$ cat config.mk
export PLATFORM = ihp-sg13g2
export DESIGN_NAME = inst_fetch
export DESIGN_NICKNAME = d
export VERILOG_FILES = /design/src/rtl/inst_fetch.sv
export SDC_FILE = /design/constraint.sdc
export NUM_CORES = 1
export LEC_CHECK = 0
export BUFFER_PORTS_ARGS = -buffer_cell sg13g2_buf_2
export CAP_MARGIN = 20
export CORE_UTILIZATION = 56
export DETAILED_ROUTE_END_ITERATION = 6
export GPL_TIMING_DRIVEN = 0
export PLACE_DENSITY = 0.79
export SLEW_MARGIN = 0
export SYNTH_ARGS = -nofsm -noshare
export SYNTH_HDL_FRONTEND = slang
export SYNTH_SLANG_ARGS = --single-unit
$ cat constraint.sdc
create_clock -name clk -period 2 [get_ports clk]
set_input_delay 0.2 -clock clk [delete_from_list [all_inputs] [get_ports clk]]
set_output_delay 0.2 -clock clk [all_outputs]
set_load 0.01 [all_outputs]
$ cat src/rtl/inst_fetch.sv
// Instruction fetch unit: issues word fetches, buffers in-order responses, flushes on redirect.
// Optional misaligned-redirect trap is enabled by defining INST_FETCH_MISALIGN_CHECK_EN.
module inst_fetch #(
    parameter logic [31:0] RESET_PC  = 32'h0000_0000,
    parameter int unsigned BUF_DEPTH = 2
) (
    input  logic        clk,
    input  logic        rst_n,
    output logic        imem_req,
    output logic [31:0] imem_addr,
    input  logic        imem_gnt,
    input  logic        imem_rvalid,
    input  logic [31:0] imem_rdata,
    input  logic        redirect,
    input  logic [31:0] redirect_pc,
    output logic [31:0] inst,
    output logic [31:0] inst_pc,
    output logic        inst_valid,
    input  logic        inst_ready,
    output logic        fetch_misalign
);
    localparam int unsigned PW = $clog2(BUF_DEPTH);
    localparam int unsigned CW = PW + 1;

    typedef enum logic {RUN, DRAIN} state_t;
    state_t state, state_next;

    logic [31:0]   fetch_pc;
    logic [CW-1:0] outstanding;
    logic [CW-1:0] discard;
    logic [CW-1:0] discard_load;
    logic [CW-1:0] count;
    logic [CW:0]   in_use;
    logic [PW-1:0] rd_ptr;
    logic [PW-1:0] wr_ptr;
    logic [31:0]   buf_data [BUF_DEPTH];
    logic [31:0]   buf_pc   [BUF_DEPTH];
    logic          accept;
    logic          push;
    logic          pop;
    logic          misalign;
    logic [31:0]   rsp_pc;
    logic [31:0]   target_pc;

`ifdef INST_FETCH_MISALIGN_CHECK_EN
    always_ff @(posedge clk or negedge rst_n) begin
        if (!rst_n) begin
            misalign <= 1'b0;
        end else if (redirect) begin
            misalign <= |redirect_pc[1:0];
        end
    end
`else
    logic unused_pc_bits;
    assign unused_pc_bits = ^redirect_pc[1:0];
    assign misalign       = 1'b0;
`endif

    assign fetch_misalign = misalign;
    assign target_pc      = {redirect_pc[31:2], 2'b00};

    assign in_use    = {1'b0, count} + {1'b0, outstanding};
    assign imem_req  = rst_n && (state == RUN) && !redirect && !misalign &&
                       (in_use < (CW+1)'(BUF_DEPTH));
    assign imem_addr = fetch_pc;
    assign accept    = imem_req && imem_gnt;

    assign push = (state == RUN) && imem_rvalid && !redirect;
    assign pop  = inst_valid && inst_ready && !redirect;

    // In RUN all in-flight requests are consecutive words ending just below fetch_pc,
    // so the oldest one (the response arriving now) sits outstanding words back.
    assign rsp_pc = fetch_pc - 32'({outstanding, 2'b00});

    assign discard_load = discard + outstanding + CW'(accept) - CW'(imem_rvalid);

    always_ff @(posedge clk or negedge rst_n) begin
        if (!rst_n) begin
            state <= RUN;
        end else begin
            state <= state_next;
        end
    end

    always_comb begin
        state_next = state;
        if (redirect) begin
            state_next = (discard_load != '0) ? DRAIN : RUN;
        end else if ((state == DRAIN) && imem_rvalid && (discard == CW'(1))) begin
            state_next = RUN;
        end
    end

    always_ff @(posedge clk or negedge rst_n) begin
        if (!rst_n) begin
            fetch_pc    <= RESET_PC;
            outstanding <= '0;
            discard     <= '0;
        end else if (redirect) begin
            fetch_pc    <= target_pc;
            outstanding <= '0;
            discard     <= discard_load;
        end else begin
            if (accept) begin
                fetch_pc <= fetch_pc + 32'd4;
            end
            outstanding <= outstanding + CW'(accept) - CW'(push);
            if ((state == DRAIN) && imem_rvalid) begin
                discard <= discard - CW'(1);
            end
        end
    end

    always_ff @(posedge clk or negedge rst_n) begin
        if (!rst_n) begin
            count  <= '0;
            rd_ptr <= '0;
            wr_ptr <= '0;
            for (int unsigned i = 0; i < BUF_DEPTH; i++) begin
                buf_data[i] <= '0;
                buf_pc[i]   <= '0;
            end
        end else if (redirect) begin
            count  <= '0;
            rd_ptr <= '0;
            wr_ptr <= '0;
        end else begin
            if (push) begin
                buf_data[wr_ptr] <= imem_rdata;
                buf_pc[wr_ptr]   <= rsp_pc;
                wr_ptr           <= wr_ptr + PW'(1);
            end
            if (pop) begin
                rd_ptr <= rd_ptr + PW'(1);
            end
            count <= count + CW'(push) - CW'(pop);
        end
    end

    assign inst       = buf_data[rd_ptr];
    assign inst_pc    = buf_pc[rd_ptr];
    assign inst_valid = (count != '0);

endmodule
# [After elaboration in Yosys (flattened, before gate mapping)]
# Index checks and enable logic that the tools add are counted.
# Widths: inputs -> output; s select.
[word_totals] in_bits=70 output_inout_bits=99 elab_cells=76 reg_bits=169
[classes] reduce_logical=20 order_cmp=4 muxes=23 addsub=13 eq_ne=1 bitwise=4
[ops] op="$mux 32" count=9
[ops] op="$bwmux 64" count=2
[ops] op="$add 32x3->32 const B" count=1
[ops] op="$demux 32 s1" count=1
[ops] op="$sub 32x4->32" count=1
[ops] op="$reduce_bool 2->1" count=7
[ops] op="$logic_and 1x1->1" count=11
[ops] op="$mux 2" count=4
[ops] op="$mux 1" count=7
[ops] op="$add 2x1->2" count=3
[ops] op="$sub 2x1->2" count=3
[ops] op="$ge 2x2->1 const B" count=2
[ops] op="$not 1->2" count=2
[ops] op="$add 2x2->3" count=1
[ops] op="$lt 3x2->1 const B" count=1
[ops] op="$add 1x1->1 const B" count=2
[ops] op="$add 2x2->2" count=1
[ops] op="$eq 2x1->1 const B" count=1
[ops] op="$lt 2x1->1 const B" count=1
[ops] op="$not 1->1" count=2
[ops] op="$reduce_and 2->1" count=1
[ops] op="$sub 2x1->2 const B" count=1
[ops] op="$logic_not 1->1" count=1

# [Longest topological paths before layout]
# Gate-level depths: netlist (run 1).
[depth] ltp_word=10 mapped_depth=10 mapped_depth_nobuf=6

# [Worst setup path before layout (run 1)]
# No wires, ideal clock.
[synth_path] path_kind="register to register" start="reg fetch_pc[4], in the netlist imem_addr[4]" end="reg fetch_pc[31], in the netlist imem_addr[31]" path_stages_with_launch=10 arrival_time_ps=1408 path_buffers=3 required_ps=1878 slack_ps=470 setup_time_ps=122 period_less_slack_ps=1530 cell_sequence="dfrbpq_1 > buf_8 > and3_1 > buf_8 > and4_2 > and3_1 > buf_8 > nand4_1 > nor4_1 > mux2_1"
[synth_between] elab_chain_len=3
[synth_lines] element="from (decl)" line_no="28" rtl="logic [31:0] fetch_pc;"
[synth_lines] element="from (signal assigned)" line_no="100" rtl="fetch_pc <= target_pc;"
[synth_lines] element="from (signal assigned)" line_no="105" rtl="fetch_pc <= fetch_pc + 32'd4;"
[synth_lines] element="$add 32x3->32" line_no="105"
[synth_lines] element="$mux 32" line_no="104" rtl="if (accept) begin"
[synth_lines] element="$mux 32" line_no="99" rtl="end else if (redirect) begin"
# No other way between the ends. The select of a mux whose other input is x is not followed.
# A chain may end at the register's enable or synchronous reset.

# [Final worst setup path (run 1)]
[layout_path] start="reg fetch_pc[2], in the netlist imem_addr[2]" end="reg fetch_pc[26], in the netlist imem_addr[26]"
# Same word-level chain as after synthesis.

==> results by group, run 1 <==
Outcome
  • Status: finished, violations left
  • Failing checks: max-fanout violations

Power
  • Flop pwr share: ~51%
  • Comb pwr share: between 20% and 30%
  • Clk pwr share: a little over a quarter
  • Switching fraction of total power: about 22%
  • Internal power: 10.1 mW
  • Pwr dens: between 600 and 700 mW/mm^2
  • LEAKAGE: around 630 nW
  • VDD IR max: about 9300 uV
  • Switch Pwr: approximately 2.9 mW

Finish
  • Ant. Diodes: 0
  • Design area: roughly 0.019 sq mm
  • Area of the multi-input gates: 0.00645 sq mm
  • Area growth syn-to-layout: 24.9%
  • Filler instances: between 1000 and 1500
  • Nets: 1195
  • Reg area: about 0.008 sq mm
  • Layout cell share with drive strength beyond 1: roughly 22%
  • Final Core Density: a little under three quarters

Global routing
  • Largest net degree at the start of global routing: 17
  • First-pass GRT wire length: roughly 50 mm
  • GR Metal2 Demand/Resource: between 20% and 30%
  • Initial antenna violation count: 0
  • GRT busiest layer: Metal2
  • Vias in the first global route: roughly 7300
  • Global Route Metal3 Usage: about 18%
  • Grt ovf: 0
  • Metal4 Usage GRT: less than 1%
  • GRT Util Overall: between 10% and 20%

Timing
  • Final period utilization: between 90% and 100%
  • Max-fanout violation count: 1
  • Fin. Hold Viols: 0
  • Clock skew: ~0.009 ns
  • Final setup violation count: 0
  • Min Tclk post-route: around 1.9 ns
  • Setup total negative slack: 0 ns
  • Max-slew violations: 0
  • Relative slew slack: 85.9%
  • RSZ-0062 raised after global routing: no
  • Fmax: between 500 and 600 MHz
  • Slew at the pin with the worst max-slew slack: between 0.3 and 0.4 ns
  • Worst Setup Slack, final: approximately 0.12 ns

Floorplan
  • # Taps: 0
  • CORE AREA: about 0.027 sq mm
  • Io pins: ~170
  • Die Width: approximately 200 microns
  • Die Area: between 0.04 and 0.05 sq mm
  • Standard-cell rows: 43
  • Die height: approximately 200 microns
  • Starting Density: between 50 and 60%

Logic synthesis
  • Syn Inst Count: ~820
  • Avg Cell Area, Syn: about 19 sq um
  • Synth area leader: dfrbpq_1
  • Synth area leaders: dfrbpq_1 52%, mux2_1 16%, o21ai_1 5.4%
  • Yosys cell types: 33
  • Most common cell in the netlist: dfrbpq_1
  • Synth top area share: between 50 and 60%
  • Most frequently used flop master after synthesis: dfrbpq_1
  • Largest family of logic cells by synthesized area: multiplexers
  • Synth top cells by count: 163 x dfrbpq_1, 132 x mux2_1, 100 x nand2_1, 91 x o21ai_1, 50 x buf_1
  • YS warnings: 1
  • Synth Cell Area: roughly 0.015 sq mm
  • Post-synthesis mux area share: between 10% and 20%
  • Synthesized flop and latch total: 163
  • Xor and xnor area share after synthesis: under 10%
  • Register area share after synthesis: between 50% and 60%
  • Simple-gate share of the synthesized area: between 10 and 15%
  • Compound-cell area share of the yosys netlist: under 10%

Clock tree
  • CTS Buf Count: 49
  • Worst-Skew Late Latency: between 0.3 and 0.4 ns
  • Root Driver: buf_8
  • Clk slew on worst S/H paths: about 0.030 ns
  • Clock Path Buffers: 3
  • Clock Sinks: ~160
  • TritonCTS clock tree: built
  • H-tree Lvls: 5

Worst setup path
  • CP Launch Type: register
  • Crit path cell chain: buf_8 > and3_1 > buf_8 > and4_2 > and3_1 > buf_8 > buf_2 > nand4_1 > buf_4 > buf_1 > o21ai_1 > nand3_1
  • Critical Path AT: ~2.1 ns
  • Critical Path RT: approximately 2.2 ns
  • Crit path kind: reg2reg
  • FF-to-FF setup slack: 0.12 ns
  • Most frequent CP cell: buf_8
  • CP Max Fanout: 8
  • Worst path slowest cell: and4_2
  • Critical path's largest stage delay: ~0.23 ns
  • Element type at the critical path end: register

Flow run
  • Maxcap violations: 0

Detailed routing
  • Total Wirelength: about 33 mm
  • DRT Pass-1 Iters: 5
  • Final ANT Viol Nets: 0
  • Vias: around 7000
  • WL per Instance: ~30 microns
  • Via/cell ratio: 6.18
  • DR iter-0 viols: 309
  • # DRC: 0

Hold path
  • Hold WC Path Type: in2reg

Placement
  • DP Worst Slack: -0.239 ns
  • DP Wirelength: 25.7 mm
  • Placed cell area: between 0.015 and 0.02 sq mm
  • PortBufs: 160
  • Placer Congestion: roughly 0.53
-- path summary, 6_finish.rpt --
kind | from | cells past startpoint | to
setup reg to reg | imem_addr[2] | 12 | imem_addr[26]
max in group asynchronous | rst_n | 5 | buf_data[15]
hold / removal | redirect_pc[22] | 3 | imem_addr[22]
min in group asynchronous | rst_n | 2 | imem_addr[13]
setup / recovery | imem_addr[2] | 12 | imem_addr[26]
hold reg to reg | buf_pc[40] | 2 | buf_pc[40]
-- registers in the layout, summed over array words and instances, names as in the netlist --
| signal | count |
|---|---|
| buf_data | 64 |
| buf_pc | 60 |
| count | 2 |
| discard | 2 |
| imem_addr | 30 |
| outstanding | 2 |
| rd_ptr | 1 |
| state | 1 |
| wr_ptr | 1 |
-- metrics by stage --
stage / hold slack [ns] / cells / total power, mW
3_3_place_gp: 0.272 / 979 / 9.41
6_report: 0.0188 / 1126 / 13.0
4_1_cts: 0.00507 / 1123 / 13.0
5_1_grt: 0.000395 / 1126 / 13.6
2_1_floorplan: 0.262 / 819 / 8.33
3_5_place_dp: 0.277 / 1059 / 9.56
-- power groups by stage --
stage	Combinational (mW)	Clock [mW]	Sequential [mW]
finish	2.96	3.46	6.59
global route	3.25	3.62	6.68
CTS	2.99	3.47	6.59
detailed placement	2.93	0	6.62
global placement	2.81	0	6.59
floorplan	1.83	0	6.50
-- cell usage in the layout, fill, tap and decap left out, drive strengths merged, types with 9 or more instances in the layout --
cell and instances:
nand3 23, buf 375, nand4 18, nand2 100, xor2 12, nor3 11
a21oi 14, nor4 14, nor2b 9, dlygate4sd3 14, nor2 28, o21ai 91
xnor2 36, a22oi 14, inv 19, dfrbpq 163, mux2 132
-- kinds of logic (layout without fill, tap and decap cells) --
logic type,count (synthesis),after routing
simple gates,248,248
flops,163,163
mux,132,132
other cells,1,5
xor+xnor,48,48
buf+inv,101,408
compound gates,122,122
-- metal layers --
| metal | vias to the layer above | routed length, microns |
|---|---|---|
| Metal1 | 3572 | - |
| Metal2 | 3222 | 17100 |
| Metal3 | 163 | 15200 |
| Metal4 | 5 | 1060 |
| Metal5 | - | 25 |
-- area by class of cell --
class / count / area share [%]
Buffer: 85 / 4.63
Inverter: 16 / 0.453
Clock inverter: 3 / 0.0849
Timing Repair Buffer: 255 / 11.8
Multi-Input combinational cell: 550 / 33.5
Clock buffer: 49 / 7.82
Sequential cell: 163 / 41.5
Tie cell: 5 / 0.189
-- critical path, delay by kind of cell, from the launching register on --
kind            cells  cell delay (ns)
simple gates        5             0.79
flops               1             0.20
compound gates      1             0.13
buf+inv             6             0.63
-- repair_timing --
item,4_1_cts,5_1_grt
pin swaps,0,1
setup buffers,0,1
gates resized for setup,1,5
endpoints found under the setup margin,8,39
endpoints found under the hold margin,12,2
hold buffers,12,2
cloned,0,0
(Power assumes the default switching activity.)
==> run 2, diff against run 1 <==
--- a/config.mk
+++ b/config.mk
@@ -9,7 +9,6 @@
 export CAP_MARGIN = 20
 export CORE_UTILIZATION = 56
 export DETAILED_ROUTE_END_ITERATION = 6
-export GPL_TIMING_DRIVEN = 0
 export PLACE_DENSITY = 0.79
 export SLEW_MARGIN = 0
 export SYNTH_ARGS = -nofsm -noshare
==> run 2 against run 1 <==
Against the previous run: the flow still finishes with violations (max-fanout violations); count of clock-buffer cells in the layout did not move; setup slack improved by 0.20 ns; sequential share of layout area is 1.2 points higher; flip-flop and latch count did not move; combinational power is 6.8% lower; non-clock buffer count shrank 48; core utilization shrank 2.1 points.
==> results by group, run 2 (same netlist as run 1, synthesis figures left out) <==
Clock tree
  • Clock Sinks: 163 (unchanged)
  • CTS Buf Count: 49 (unchanged)
  • Clk slew on worst S/H paths: 0.03 ns (about the same)
  • Cts repair resizes: 0 (-1)
  • TritonCTS clock tree: built
  • H-tree Lvls: 5 (unchanged)
  • Post-CTS setup buffer count: 0 (unchanged)
  • Clock Path Buffers: 3 (unchanged)
  • Worst-Skew Late Latency: 0.37 ns (about the same)
  • Root Driver: buf_8

Timing
  • Final period utilization: 84.4% (-9.8 points)
  • Relative slew slack: 84.3% (-1.6 points)
  • Setup total negative slack: 0 ns (unchanged)
  • Slew at the pin with the worst max-slew slack: 0.392 ns (+0.0399 ns)
  • Final setup violation count: 0 (unchanged)
  • Fin. Hold Viols: 0 (unchanged)
  • Min Tclk post-route: 1.69 ns (-0.195 ns)
  • Max-fanout violation count: 1 (unchanged)
  • RSZ-0062 raised after global routing: no
  • Max-slew violations: 0 (unchanged)
  • Fmax: 592 MHz (+12%)
  • Clock skew: 0.00873 ns (-0.000362 ns)

Worst setup path
  • FF-to-FF setup slack: 0.31 ns (+0.20 ns)
  • Critical path's largest stage delay: 0.40 ns (+0.17 ns)
  • Critical Path AT: 1.92 ns (-0.20 ns)
  • Element type at the critical path end: register
  • R2r startpoint: imem_addr[2]
  • Crit path to: buf_pc[10]
  • CP Max Fanout: 8 (unchanged)
  • Source of the critical timing path: imem_addr[2]
  • R2r endpoint: buf_pc[10]
  • Crit path kind: reg2reg
  • Most frequent CP cell: o21ai_1
  • Reg2Reg Depth: 7 (-5)
  • Crit path cell chain: nand2b_1 > o21ai_1 > nand4_1 > buf_1 > nor4_1 > xnor2_1 > o21ai_1
  • Critical Path RT: 2.23 ns (about the same)
  • CP Launch Type: register
  • Worst path slowest cell: nand4_1

Detailed routing
  • DR iter-0 viols: 322 (+4.2%)
  • Total Wirelength: 30.3 mm (-9.4%)
  • WL Metal3: 14.1 mm (-7.4%)
  • # DRC: 0 (unchanged)
  • DRT Pass-1 Iters: 4 (-1)
  • Final ANT Viol Nets: 0 (unchanged)
  • Via/cell ratio: 6.16 (-0.36%)
  • Wl on Metal2: 15.2 mm (-11%)
  • WL per Instance: 28.1 microns (-5.4%)
  • Vias: 6641 (-4.6%)
  • Routed wl Metal4: 953 microns (-9.7%)

Placement
  • DP Wirelength: 23.1 mm (-10%)
  • PortBufs: 161 (+0.63%)
  • Placer Congestion: 0.523 (-1.2%)
  • Placed cell area: 0.0168 sq mm (-3.8%)

Floorplan
  • Die Width: 201 microns (unchanged)
  • Starting Density: 57.4% (unchanged)
  • CORE AREA: 0.0268 sq mm (unchanged)
  • Io pins: 169 (unchanged)
  • Die height: 201 microns (unchanged)
  • # Taps: 0 (unchanged)
  • Die Area: 0.0403 sq mm (unchanged)
  • Standard-cell rows: 43 (unchanged)

Power
  • VDD IR max: 12400 uV (+33%)
  • LEAKAGE: 660 nW (+4.4%)
  • Pwr dens: 688 mW/mm^2 (+1.7%)

Global routing
  • First-pass GRT wire length: 45.9 mm (-8.9%)
  • Grt ovf: 0 (unchanged)
  • GRT Util Overall: 9.81% (-1.2 points)
  • Largest net degree at the start of global routing: 17 (unchanged)
  • Initial antenna violation count: 0 (unchanged)
  • Vias in the first global route: 6950 (-4.6%)

Finish
  • Max FFs per register: 64 (unchanged)
  • Design area: 0.0187 sq mm (-2.9%)
  • Biggest register: buf_data
  • Commonest cells after routing, fill and taps aside: 163 x dfrbpq_1, 162 x buf_2, 132 x mux2_1
  • Commonest non-fill, non-tap cell in the layout: dfrbpq_1
  • Layout cell share with drive strength beyond 1: 19.9% (-2.5 points)
  • Area growth syn-to-layout: 21.3%
  • Ant. Diodes: 0 (unchanged)
  • Nets: 1147 (-4.0%)

Outcome
  • Status: finished, violations left
  • Failing checks: max-fanout violations

Flow run
  • Maxcap violations: 0 (unchanged)

Hold path
  • Hold WC Path Type: in2reg
## run 2: cell type report
class,count,area (sq um)
clock inverter,3,16.3
tie,5,36.3
multi-input combinational,550,6430
fill,1188,8150
clock buffer,49,1500
inverter,16,87.1
sequential,163,7990
timing repair buffer,292,2630
## run 2: per-layer routing
metal   global-route usage, %  share of wire (%)  vias up
Metal1                      -                  -     3473
Metal2                   23.3                 50     3017
Metal3                   16.4                 47      151
Metal4                  0.221                3.1        0
Metal5                      0                  0        -
## run 2: stage by stage
stage / cells / power (mW) / setup WS [ns] / util, % / hold WS [ns]
global route: 1078 / 13.4 / 0.109 / 69.6 / 0.00270
floorplan: 819 / 8.33 / 0.470 / - / 0.262
global placement: 1003 / 9.31 / 0.372 / 62.6 / 0.271
finish: 1078 / 12.9 / 0.312 / 69.6 / 0.0223
CTS: 1070 / 12.9 / 0.314 / 69.2 / 0.00574
detailed placement: 1003 / 9.42 / 0.330 / 62.6 / 0.276
## run 2: worst max-delay path: cells and delay by family (launching register included)
kind	cells	cell delay (ns)
and+or+nand+nor	3	0.71
AOI/OAI and AO/OA	2	0.29
DFF	1	0.26
buffers and inverters	1	0.17
xor gates and xnor gates	1	0.13
## run 2: power by group
part           internal, mW  total, mW  switching [mW]
combinational          1.48       2.76            1.27
clock                  2.37       3.43            1.06
sequential             6.17       6.66           0.497
total                  10.0       12.9            2.83
## run 2: timing repair
item,in CTS,in global routing
endpoints found under the setup margin,0,0
endpoints found under the hold margin,15,12
hold buffers,15,8
## run 2: how the worst min path moves through the flow
stage          cells past startpoint  slack (ns)       endpoint             from
5_1_grt                            2       0.003   buf_data[49]   imem_rdata[17]
6_report                           3        0.02  imem_addr[17]  redirect_pc[17]
3_3_place_gp                       2        0.27     buf_pc[38]       buf_pc[38]
2_1_floorplan                      2        0.26     buf_pc[34]       buf_pc[34]
3_5_place_dp                       2        0.28     buf_pc[50]       buf_pc[50]
4_1_cts                            2       0.006    buf_data[6]    imem_rdata[6]
